==> src/rtl/idli_pkg.sv <==
// Shared types and constants for the idli core's SQI memory path.
// Pad direction, SQI sequencer states and serial SRAM command bytes.
package idli_pkg;

    typedef enum logic {
        SQI_MODE_IN,
        SQI_MODE_OUT
    } sqi_mode_t;

    typedef enum logic [2:0] {
        SQI_IDLE,
        SQI_CMD,
        SQI_ADDR,
        SQI_DUMMY,
        SQI_DATA
    } sqi_state_t;

    localparam logic [7:0] SQI_CMD_READ  = 8'h03;
    localparam logic [7:0] SQI_CMD_WRITE = 8'h02;

    // Command byte followed by the 24-bit byte address of a word.
    function automatic logic [31:0] sqi_frame(
        input logic        wr,
        input logic [15:0] addr
    );
        logic [7:0] cmd;
        cmd = wr ? SQI_CMD_WRITE : SQI_CMD_READ;
        return {cmd, 7'b0, addr, 1'b0};
    endfunction

endpackage

==> src/rtl/idli_sqi_ctrl.sv <==
// SQI pin sequencer for a 23LC1024-style serial SRAM in quad mode.
// One request at a time: command, address, turnaround, then a nibble burst.
module idli_sqi_ctrl
    import idli_pkg::*;
#(
    parameter int DUMMY_CYCLES = 2
) (
    input  logic        i_clk,
    input  logic        i_rst,
    input  logic        i_req,
    input  logic        i_wr,
    input  logic [15:0] i_addr,
    input  logic        i_end,
    output logic        o_ack,
    input  logic [3:0]  i_wdata,
    output logic        o_wdata_rd,
    output logic [3:0]  o_rdata,
    output logic        o_rdata_vld,
    output logic        o_sqi_cs,
    output sqi_mode_t   o_sqi_mode,
    output logic [3:0]  o_sqi_sio,
    input  logic [3:0]  i_sqi_sio
);

    localparam logic [2:0] DUMMY_LAST = 3'(DUMMY_CYCLES - 1);

    sqi_state_t  state;
    sqi_state_t  state_n;
    logic [2:0]  phase;
    logic [1:0]  nib;
    logic        end_pend;
    logic        wr_q;
    logic [31:0] sr;

    logic        in_idle;
    logic        in_data;
    logic        rd_sample;

    assign in_idle   = (state == SQI_IDLE);
    assign in_data   = (state == SQI_DATA);
    assign rd_sample = in_data && !wr_q;

    always_comb begin
        state_n = state;
        unique case (state)
            SQI_IDLE: begin
                if (i_req) state_n = SQI_CMD;
            end
            SQI_CMD: begin
                if (phase == 3'd1) state_n = SQI_ADDR;
            end
            SQI_ADDR: begin
                if (phase == 3'd5) state_n = wr_q ? SQI_DATA : SQI_DUMMY;
            end
            SQI_DUMMY: begin
                if (phase == DUMMY_LAST) state_n = SQI_DATA;
            end
            SQI_DATA: begin
                if (nib == 2'd3 && (end_pend || i_end)) state_n = SQI_IDLE;
            end
            default: state_n = SQI_IDLE;
        endcase
    end

    // Pin and handshake outputs decode directly from the registered state.
    always_comb begin
        o_ack      = in_idle && i_req;
        o_sqi_cs   = in_idle;
        o_wdata_rd = in_data && wr_q;
        o_sqi_mode = SQI_MODE_IN;
        o_sqi_sio  = 4'h0;
        unique case (state)
            SQI_CMD, SQI_ADDR: begin
                o_sqi_mode = SQI_MODE_OUT;
                o_sqi_sio  = sr[31:28];
            end
            SQI_DATA: begin
                if (wr_q) begin
                    o_sqi_mode = SQI_MODE_OUT;
                    o_sqi_sio  = i_wdata;
                end
            end
            default: ;
        endcase
    end

    always_ff @(posedge i_clk) begin
        if (i_rst) begin
            state       <= SQI_IDLE;
            phase       <= 3'd0;
            nib         <= 2'd0;
            end_pend    <= 1'b0;
            wr_q        <= 1'b0;
            sr          <= 32'h0;
            o_rdata     <= 4'h0;
            o_rdata_vld <= 1'b0;
        end else begin
            state <= state_n;

            if (in_idle || state_n != state) phase <= 3'd0;
            else                             phase <= phase + 3'd1;

            nib <= in_data ? nib + 2'd1 : 2'd0;

            if (state_n == SQI_IDLE)      end_pend <= 1'b0;
            else if (!in_idle && i_end)   end_pend <= 1'b1;

            if (in_idle && i_req) begin
                wr_q <= i_wr;
                sr   <= sqi_frame(i_wr, i_addr);
            end else if (state == SQI_CMD || state == SQI_ADDR) begin
                sr <= {sr[27:0], 4'h0};
            end

            o_rdata_vld <= rd_sample;
            if (rd_sample) o_rdata <= i_sqi_sio;
        end
    end

endmodule
==> config.mk <==
export PLATFORM = asap7
export DESIGN_NAME = idli_sqi_ctrl
export DESIGN_NICKNAME = d
export VERILOG_FILES = /design/src/rtl/idli_pkg.sv /design/src/rtl/idli_sqi_ctrl.sv
export SDC_FILE = /design/constraint.sdc
export NUM_CORES = 1
export LEC_CHECK = 0
export ABC_AREA = 1
export ABC_CLOCK_PERIOD_IN_PS = 700
export BUFFER_PORTS_ARGS = -buffer_cell BUFx2_ASAP7_75t_R
export CELL_PAD_IN_SITES_DETAIL_PLACEMENT = 0
export CELL_PAD_IN_SITES_GLOBAL_PLACEMENT = 2
export CORE_MARGIN = 0.75
export CORE_UTILIZATION = 40
export CORNER = TC
export DETAILED_ROUTE_END_ITERATION = 12
export PLACE_DENSITY_LB_ADDON = 0.1
export SETUP_SLACK_MARGIN = 40.0
export SLEW_MARGIN = 20
export SYNTH_ARGS = -nofsm -noshare
export SYNTH_HDL_FRONTEND = slang
export SYNTH_SLANG_ARGS = --single-unit
==> constraint.sdc <==
# times in ps, capacitances in fF
create_clock -name i_clk -period 700 [get_ports i_clk]
set_input_delay 140 -clock i_clk [delete_from_list [all_inputs] [get_ports i_clk]]
set_output_delay 140 -clock i_clk [all_outputs]
set_load 2 [all_outputs]
# Yosys cells after proc, flatten, opt, wreduce, memory -nomap -nowiden
# Cells that the tools add are included.
# word_totals
ff_bits	46
in_bits	29
elab_cells	52
# classes
add_sub_neg	2
eq_ne	8
muxes	14
bitwise	1
n_reduce_logical	18
# ops
op	n
$mux 32	2
$mux 3	6
$pmux 3 s5	1
$reduce_or 2->1	5
$pmux 4 s2	1
$eq 3x1->1 const B	2
$eq 3x2->1 const B	2
$eq 3x3->1 const B	2
$logic_not 3->1	2
$logic_and 1x1->1	5
$mux 4	1
$add 3x1->3 const B	1
$logic_or 1x1->1	3
$ne 3x3->1	1
$add 2x1->2 const B	1
$eq 2x2->1 const B	1
$logic_not 1->1	2
$mux 1	2
$pmux 1 s2	1
$reduce_bool 2->1	1
$not 1->1	1

# Depth between registers and ports, before layout
# Gate-level depths: netlist (run 1).
# depth
word_depth	7
mapped_depth	8
depth_no_buf	8

# Worst setup path before layout (run 1)
# No wires, ideal clock.
# synth_timing
path_type	register -> output
start	reg state[0]
end	out o_sqi_sio[1]
arrival_ps	235.9
setup_slack_ps	324.1
path_stages_with_launch	7
path_cell_list	DFFHQNx1 -> INVx2 -> NAND3x2 -> AND2x4 -> INVx3 -> BUFx3 -> AO32x1
# synth_via
elab_chain_len	3
word_cells_on_any_way	5
classes_between	eq/ne (3); mux (1); reduce/logical (1)
# synth_rtl
element	line_no	rtl
from (decl)	idli_sqi_ctrl.sv:27	sqi_state_t state;
from (signal assigned)	idli_sqi_ctrl.sv:98	state <= state_n;
$eq 3x1->1 or $eq 3x2->1 (tied branches)	idli_sqi_ctrl.sv:72	unique case (state)
$reduce_or 2->1	idli_sqi_ctrl.sv:72	
$pmux 4 s2 (*)	idli_sqi_ctrl.sv:72	
to (decl)	idli_sqi_ctrl.sv:21	output logic [3:0] o_sqi_sio,
# Every way passes the cells marked *; elsewhere a longest branch is shown, timed or not.

# Worst setup path after layout (run 1)
# layout_timing
start	reg state[1]
end	out o_sqi_sio[3]
# The elaborated chain is that of the path after synthesis.

==> metrics, run 1 <==
result of the run finished clean; achievable clock frequency approximately 2.0 GHz; endpoints failing setup 0; Power Density 4750 nW/um^2; Synth area leaders DFFHQNx1 40%, NAND2x1 7.7%, AOI22x1 6.9%; M4 WL about 35 um; core box area 81.8 um^2; vias per std cell 5.82; Netlist cell types 34; GRT Residual Overflow 0; hold path startpoint sr[25]$_SDFFE_PP0P_; multi-input logic area 17.0 um^2; reg-to-reg startpoint state[2]$_SDFF_PP0_; Cell Chain, Critical Path INVx5 > NAND3x2 > AND2x4 > INVx3 > AO32x1 > BUFx2; RePlAce Congestion 0.506; antenna-violating nets left 0; share of layout cells above drive strength 1 between 30% and 40%; DIE AREA between 100 and 150 um^2; post-route minimum period 496 ps; setup_tns 0 ps; syn_nets between 200 and 300; Sw Ratio about a third; # hold bufs at CTS 0; Startpoint Class flop; sequential power share between 40% and 50%; Routed wire per std cell roughly 1.5 um; site row count 33; top cell type's share of synthesized area between 30% and 40%; Max Clock Skew 5.74 ps; Final Hold Vio Count 0; Skew-Pair Late Insertion Delay roughly 56 ps; R2R depth 6; Initial Util roughly two fifths; WP buf/inv 3; clock power share 24.3%; Cell Area, Placed about 37 um^2; leakage power around 32 nW; logic gate share of total power roughly a quarter; top_reg_cell synth DFFHQNx1; vias post-DR between 2,000 and 2,500; critical path's top delay family flip-flops; IO Pins 42; All-Layer GR Usage ~6.1%; synthesis-to-finish area growth 12.7%; critical path class flop to primary output; maximum vdd drop approximately 0.85 mV; worst-margin pin slew between 100 and 150 ps; Seq cells post-synth 46; CP max FO 33; crit path max-delay cell type DFFHQNx1; NumNets Final approximately 320; Port Buffer Count slightly above 40; hold endpoint sr[25]$_SDFFE_PP0P_; Clock transition at path regs between 40 and 50 ps; post-CTS sizing 0; TritonCTS buffer count 5; ys async rst share 0%; M2 WL roughly 250 um; CP Data Required Time between 500 and 600 ps; die height about 11 um; yosys warns 1; Post-Syn Area per Cell roughly 0.13 um^2; Cells on Worst Hold Path 1; first-pass GRT wire length 889 um; Hold Crit Class flop to flop; Post-Syn Area about 34 um^2; sequential area share after synthesis 39.5%; pins over their slew limit 0; crit path DAT around 360 ps; Max Cap Viol 0; DR WL M3 approximately 220 um; reg2reg end sr[29]$_SDFFE_PP0P_; CP endpoint kind primary output; DRC 0; largest net degree at the start of global routing 34; n_diodes 0; vias in the first global route roughly 2,000; Post-CTS Setup Inserts 0; layout filler cell count ~450; RSZ-0062 raised after global routing false; final period utilization a little under three quarters; area leader, netlist DFFHQNx1; P_sw slightly below 0.06 mW; Cell Int Power 0.123 mW; Clock Sinks 46; Cells after Synth approximately 250; router iterations before antenna repair 3; Reg area 13.4 um^2; Chip Width 10.7 um; Iter 0 DRT Violations 37; H-tree levels 2; final instance area around 38 um^2; CTS max path bufs 2; CTS tree built; DP HPWL 366 um; Crit path largest cell delay between 90 and 100 ps; R2R setup slack about 360 ps; Worst slew margin 53.5%; clock root buffer BUFx2; total routed wirelength around 520 um
[cells by family after synthesis]
family | after synthesis | share of synthesized area (%)
DFF | 46 | 39.5
AOI/OAI and AO/OA | 69 | 25.0
and+or+nand+nor | 77 | 24.2
buffers and inverters | 60 | 10.4
xor gates and xnor gates | 2 | 0.945
[per-stage QoR]
| step | setup slack [ps] | cells | util [%] | power, mW | hold WS [ps] |
|---|---|---|---|---|---|
| floorplan | 324 | 254 | - | 0.138 | 56.5 |
| global placement | 275 | 347 | 45.8 | 0.142 | 58.2 |
| detailed placement | 273 | 347 | 45.8 | 0.142 | 58.1 |
| CTS | 204 | 354 | 46.8 | 0.183 | 58.0 |
| global route | 190 | 354 | 46.8 | 0.188 | 63.2 |
| finish | 204 | 354 | 46.8 | 0.182 | 57.2 |
[power groups by stage]
stage / combinational [mW] / clock (mW) / sequential, mW
CTS: 0.0480 / 0.0447 / 0.0903
floorplan: 0.0453 / 0 / 0.0931
global placement: 0.0479 / 0 / 0.0939
detailed placement: 0.0478 / 0 / 0.0940
global route: 0.0505 / 0.0470 / 0.0907
finish: 0.0473 / 0.0441 / 0.0903
[placed cells by master (no fill, tap or decap)]
master | synthesis | routed
AND2x4 | 6 | 6
AND2x2 | 5 | 5
INVx1 | 42 | 42
AO22x2 | 4 | 4
NAND2x2 | 1 | 1
INVx2 | 2 | 2
NAND3x1 | 2 | 2
AOI211x1 | 1 | 1
AND4x1 | 1 | 1
AOI22x1 | 16 | 16
OR3x1 | 2 | 2
AO21x1 | 5 | 5
AOI21x1 | 19 | 19
XOR2x2 | 1 | 1
NOR3x2 | 1 | 1
AO22x1 | 2 | 2
NOR2x1 | 18 | 18
XNOR2x2 | 1 | 1
INVx3 | 1 | 1
BUFx2 | 7 | 46
NAND2x1 | 30 | 30
NOR3x1 | 4 | 4
BUFx10 | 0 | 2
OA21x2 | 7 | 7
NAND3x2 | 2 | 2
OA211x2 | 9 | 9
OAI21x1 | 2 | 2
AO32x1 | 4 | 4
OR4x1 | 1 | 1
AND3x1 | 4 | 4
DFFHQNx1 | 46 | 46
INVx5 | 1 | 1
[cell type report]
| type | count | area share, % |
|---|---|---|
| sequential | 46 | 35.1 |
| tap | 66 | 5.03 |
| inverter | 46 | 5.57 |
| clock buffer | 7 | 2.02 |
| multi-input combinational | 148 | 44.5 |
| timing repair buffer | 41 | 7.82 |
[metal layers]
metal  vias to the layer above  GRT usage, %  share of wire (%)
M7                           -             0                  0
M6                           0             0                  0
M5                           0          1.92                2.3
M4                          21          2.02                6.7
M3                          70          10.8                 43
M2                        1078          15.1                 48
M1                         893             -                  -
[state kept, by name (all words and copies together) (netlist names)]
signal	flops
wr_q	1
phase	3
sr	31
state	3
o_rdata_vld	1
nib	2
o_rdata	4
end_pend	1
[synth_stat cells, types with 5 or more instances]
| library cell | count |
|---|---|
| DFFHQNx1 | 46 |
| INVx1 | 42 |
| NAND2x1 | 30 |
| AOI21x1 | 19 |
| NOR2x1 | 18 |
| AOI22x1 | 16 |
| OA211x2 | 9 |
| BUFx2 | 7 |
| OA21x2 | 7 |
| AND2x4 | 6 |
| AND2x2 | 5 |
| AO21x1 | 5 |
[how the worst max path moves through the flow]
stage                   startpoint            to  slack (ps)  depth (start not counted)
2_1_floorplan  state[0]$_SDFF_PP0_  o_sqi_sio[1]         324                          6
3_3_place_gp   state[1]$_SDFF_PP0_  o_sqi_sio[2]         275                          6
3_5_place_dp   state[1]$_SDFF_PP0_  o_sqi_sio[0]         273                          6
4_1_cts        state[1]$_SDFF_PP0_  o_sqi_sio[3]         204                          6
5_1_grt        state[1]$_SDFF_PP0_  o_sqi_sio[1]         190                          6
6_report       state[1]$_SDFF_PP0_  o_sqi_sio[3]         204                          6
(Power assumes the default switching activity.)
==> run 2: changes to the inputs <==
--- a/config.mk
+++ b/config.mk
@@ -6,12 +6,12 @@
 export NUM_CORES = 1
 export LEC_CHECK = 0
 export ABC_AREA = 1
-export ABC_CLOCK_PERIOD_IN_PS = 700
+export ABC_CLOCK_PERIOD_IN_PS = 476
 export BUFFER_PORTS_ARGS = -buffer_cell BUFx2_ASAP7_75t_R
 export CELL_PAD_IN_SITES_DETAIL_PLACEMENT = 0
 export CELL_PAD_IN_SITES_GLOBAL_PLACEMENT = 2
 export CORE_MARGIN = 0.75
-export CORE_UTILIZATION = 40
+export CORE_UTILIZATION = 37
 export CORNER = TC
 export DETAILED_ROUTE_END_ITERATION = 12
 export PLACE_DENSITY_LB_ADDON = 0.1
==> constraint.sdc (replaced) <==
# times in ps, capacitances in fF
create_clock -name i_clk -period 476 [get_ports i_clk]
set_input_delay 95.2 -clock i_clk [delete_from_list [all_inputs] [get_ports i_clk]]
set_output_delay 95.2 -clock i_clk [all_outputs]
set_load 2 [all_outputs]
==> metrics, run 2 (synthesized netlist as in run 1, its figures left out) <==
Final Hold Vio Count 0 (unchanged); router iterations before antenna repair 2 (-1); most frequent cells in the layout 48 x BUFx2, 43 x DFFHQNx1, 42 x INVx1; share of layout cells above drive strength 1 33.3% (+2.4 points); n_diodes 0 (unchanged); first-pass GRT wire length 928 um (+4.4%); vias per std cell 5.76 (-1.1%); Tot Pwr 0.257 mW (+41%); TritonCTS buffer count 5 (unchanged); NumNets Final 322 (+1.6%); DR WL M3 234 um (+4.5%); setup_tns 0 ps (unchanged); Clock transition at path regs 42 ps (about the same); total routed wirelength 547 um (+4.6%); Routed wire per std cell 1.50 um (+1.7%); maximum vdd drop 1.60 mV (+88%); Initial Util 37.6% (-3.9 points); RSZ-0062 raised after global routing false; clock root buffer BUFx2; Max Clock Skew 5.90 ps (+0.154 ps); DP HPWL 378 um (+3.2%); Chip Width 11.1 um (+3.4%); Port Buffer Count 41 (unchanged); M4 WL 36 um (+2.9%); vias post-DR 2,097 (+1.7%); CTS tree built; DRC 0 (unchanged); final period utilization 87.9%; Hold Crit Class input pin to flop; All-Layer GR Usage 5.81% (-0.27 points); core box area 90.3 um^2 (+10%); Max Cap Viol 0 (unchanged); Iter 0 DRT Violations 36 (-2.7%); CP Data Required Time 381 ps (-179 ps); die height 11.1 um (+3.4%); IO Pins 42 (unchanged); M2 WL 265 um (+6.0%); leakage power 32.9 nW (+2.4%); Skew-Pair Late Insertion Delay 56 ps (about the same); GRT Residual Overflow 0 (unchanged); synthesis-to-finish area growth 13.9%; worst-margin pin slew 155 ps (+5.76 ps); CP max FO 33 (unchanged); achievable clock frequency around 2.4 GHz; leading cell type in the layout, fill and taps excluded BUFx2; crit path DAT 323 ps (-33 ps); largest reg by FF count sr; vias in the first global route 2,043 (+2.6%); CTS max path bufs 2 (unchanged); pins over their slew limit 0 (unchanged); result of the run finished clean; antenna-violating nets left 0 (unchanged); max reg flops 31 (unchanged); critical path class flop to primary output; Worst slew margin 51.7% (-1.8 points); CP endpoint kind primary output; RePlAce Congestion 0.523 (+3.2%); DIE AREA 123 um^2 (+7.0%); endpoints failing setup 0 (unchanged); site row count 35 (+6.1%); Startpoint Class flop; Power Density 6640 nW/um^2 (+40%); largest net degree at the start of global routing 34 (unchanged); Clock Sinks 46 (unchanged); biggest regs sr x31, o_rdata x4; H-tree levels 2 (unchanged); post-route minimum period approximately 420 ps; # hold bufs at CTS 0 (unchanged)
-- run 2: stage by stage --
stage          std cells  worst slack (ps)  hold WS (ps)  util, %  area [um^2]
2_1_floorplan        254               145          56.5        -         33.9
3_3_place_gp         351              93.5          58.2     41.6         37.6
3_5_place_dp         351              92.4          58.4     41.6         37.6
4_1_cts              359              41.9          51.1     42.3         38.2
5_1_grt              364              42.3          48.5     42.8         38.7
6_report             364              57.7          52.7     42.8         38.7
-- run 2: critical path: stages (launching register included) --
cell and delay, ps:
DFFHQNx2 87, INVx5 21, NAND3x2 22, AND2x4 33, INVx4 33, AO32x1 44, BUFx2 22
-- run 2: path summary, 6_finish.rpt --
path / start / endpoint / slack (ps) / cells past startpoint
hold reg to reg: sr[25]$_SDFFE_PP0P_ / sr[25]$_SDFFE_PP0P_ / 58 / 1
setup reg to reg: state[2]$_SDFF_PP0_ / sr[27]$_SDFFE_PP0P_ / 129 / 7
hold / removal: i_addr[0] / sr[1]$_SDFFE_PP0P_ / 53 / 3
setup / recovery: state[1]$_SDFF_PP0_ / o_sqi_sio[1] / 58 / 6
-- run 2: layout make-up --
type / count / area [um^2]
fillers: 473 / 51.7
multi-input cells: 148 / 17.0
flip-flops and latches: 46 / 13.5
repair buffers: 46 / 3.43
inverters: 46 / 2.14
well taps: 70 / 2.04
clock buffers: 7 / 0.510
clock inverters: 1 / 0.0729
-- run 2: layer usage --
| layer | share of wire, % | vias to the layer above | track usage (%) |
|---|---|---|---|
| M2 | 48 | 1102 | 14.3 |
| M3 | 43 | 70 | 10.6 |
| M4 | 6.6 | 21 | 2.20 |
| M6 | 0 | 0 | 0 |
| M7 | 0 | - | 0 |
| M5 | 1.8 | 0 | 1.37 |
| M1 | - | 904 | - |
-- run 2: power by group --
group | switching, mW | leakage [nW] | internal [mW] | total (mW)
clock | 0.0369 | 0.554 | 0.0157 | 0.0527
combinational | 0.0451 | 22.0 | 0.0261 | 0.0712
sequential | 0.00550 | 10.4 | 0.127 | 0.133
total | 0.0875 | 32.9 | 0.169 | 0.257
-- run 2: repair_timing --
item | in CTS | in global routing
setup endpoints to repair | 5 | 4
gates resized for setup | 3 | 1
setup buffers | 0 | 5
==> run 3: changes to the inputs <==
--- a/config.mk
+++ b/config.mk
@@ -15,6 +15,7 @@
 export CORNER = TC
 export DETAILED_ROUTE_END_ITERATION = 12
 export PLACE_DENSITY_LB_ADDON = 0.1
+export REMOVE_ABC_BUFFERS = 1
 export SETUP_SLACK_MARGIN = 40.0
 export SLEW_MARGIN = 20
 export SYNTH_ARGS = -nofsm -noshare
==> metrics, run 3 (synthesized netlist as in run 1, its figures left out) <==
Max Cap Viol 0 (unchanged); core box area 90.3 um^2 (unchanged); site row count 35 (unchanged); largest net degree at the start of global routing 29 (-15%); CP endpoint kind primary output; biggest regs sr x31, o_rdata x4; Hold Crit Class input pin to flop; final period utilization 85.5% (-2.4 points); Tot Pwr 0.267 mW (+3.9%); maximum vdd drop 2.14 mV (+34%); hold path startpoint i_addr[1]; Initial Util 37.6% (unchanged); router iterations before antenna repair 2 (unchanged); NumNets Final 320 (-0.62%); setup_tns 0 ps (unchanged); WP depth 6 (unchanged); critical path class flop to primary output; All-Layer GR Usage 5.85% (+0.036 points); Final Hold Vio Count 0 (unchanged); crit path max-delay cell type DFFHQNx1; Cells on Worst Hold Path 3 (unchanged); first-pass GRT wire length 933 um (+0.54%); leakage power 32.4 nW (-1.6%); H-tree levels 2 (unchanged); clock root buffer BUFx2; DIE AREA 123 um^2 (unchanged); CP Launch Point state[1]$_SDFF_PP0_; RePlAce Congestion 0.542 (+3.6%); Clock Sinks 46 (unchanged); R2R setup slack 153 ps (+23 ps); largest reg by FF count sr; post-CTS sizing 0 (-3); endpoints failing setup 0 (unchanged); CP Data Required Time 381 ps (about the same); total routed wirelength 558 um (+2.0%); WP buf/inv 3 (unchanged); R2R depth 7 (unchanged); # hold bufs at CTS 0 (unchanged); post-route minimum period 407 ps (-11.5 ps); Skew-Pair Late Insertion Delay 58 ps (+2 ps); CP max FO 10 (-70%); GR Layer Usage M2 14.3% (+0.043 points); M3 Resource Use GR 10.5% (-0.15 points); max reg flops 31 (unchanged); Iter 0 DRT Violations 16 (-56%); Max Clock Skew 5.51 ps (-0.388 ps); Startpoint Class flop; Layout Utilization 42.7% (-0.065 points); RSZ-0062 raised after global routing false; pins over their slew limit 0 (unchanged); Port Buffer Count 41 (unchanged); Crit path largest cell delay 100 ps (+13 ps); CTS tree built; share of layout cells above drive strength 1 31.8% (-1.5 points); Most Used Layer, Global Route M2; TritonCTS buffer count 5 (unchanged); Routed wire per std cell 1.54 um (+2.6%); IO Pins 42 (unchanged); GRT Residual Overflow 0 (unchanged); Worst slew margin 64.7% (+13 points); M4 Usage GRT 2.37% (+0.16 points); vias per std cell 5.89 (+2.3%); synthesis-to-finish area growth 13.7%; achievable clock frequency 2.46 GHz (+2.8%); DRC 0 (unchanged); result of the run finished clean; Chip Width 11.1 um (unchanged); die height 11.1 um (unchanged); vias post-DR 2,133 (+1.7%); DP HPWL 391 um (+3.2%); worst-margin pin slew 113 ps (-41.9 ps); Post-CTS Setup Inserts 0 (unchanged); n_diodes 0 (unchanged); Clock transition at path regs 45 ps (+3 ps); most frequent cells in the layout 46 x BUFx2, 46 x DFFHQNx1, 42 x INVx1; Power Density 6910 nW/um^2 (+4.1%); antenna-violating nets left 0 (unchanged); CTS max path bufs 2 (unchanged); reg-to-reg startpoint state[1]$_SDFF_PP0_; critical path's top delay family flip-flops; layout filler cell count 469 (-0.85%); vias in the first global route 2,022 (-1.0%); crit path DAT 312 ps (-11 ps); Cell Chain, Critical Path INVx5 > NAND3x2 > AND2x4 > INVx3 > AO32x1 > BUFx2
-- run 3: per-stage QoR --
stage | instances | cell area [um^2] | hold WS (ps) | worst slack (ps)
floorplan | 240 | 32.6 | 55.8 | 130
global placement | 354 | 37.8 | 58.6 | 143
detailed placement | 354 | 37.8 | 58.3 | 140
CTS | 362 | 38.6 | 48.5 | 67.6
global route | 362 | 38.6 | 46.1 | 54.6
finish | 362 | 38.6 | 50.9 | 69.2
-- run 3: layout make-up --
cell class,instances,area (um^2),share of cell area [%]
Clock buffer,6,0.569,1.47
Clock inverter,2,0.190,0.491
Inverter,46,2.13,5.51
Multi-Input combinational cell,148,17.0,44.1
Sequential cell,46,13.4,34.7
Tap cell,70,2.04,5.29
Timing Repair Buffer,44,3.25,8.42
-- run 3: per-layer routing --
| layer | share of wire (%) | wire length [um] |
|---|---|---|
| M7 | 0 | 0 |
| M6 | 0 | 0 |
| M2 | 47 | 263 |
| M4 | 7.2 | 40 |
| M5 | 1.4 | 8 |
| M3 | 44 | 246 |
-- run 3: worst paths after layout --
path | endpoint
hold / removal | sr[2]$_SDFFE_PP0P_
hold reg to reg | sr[25]$_SDFFE_PP0P_
setup reg to reg | sr[14]$_SDFFE_PP0P_
setup / recovery | o_sqi_sio[2]
-- run 3: worst min-delay path: stages --
cell and delay, ps:
BUFx2 16, AOI22x1 10, NOR2x1 9
-- run 3: power breakdown --
group	leakage, nW	total, mW	switching, mW	internal [mW]
combinational	21.3	0.0713	0.0451	0.0262
sequential	10.2	0.133	0.00554	0.127
clock	0.878	0.0628	0.0408	0.0220
total	32.4	0.267	0.0914	0.175
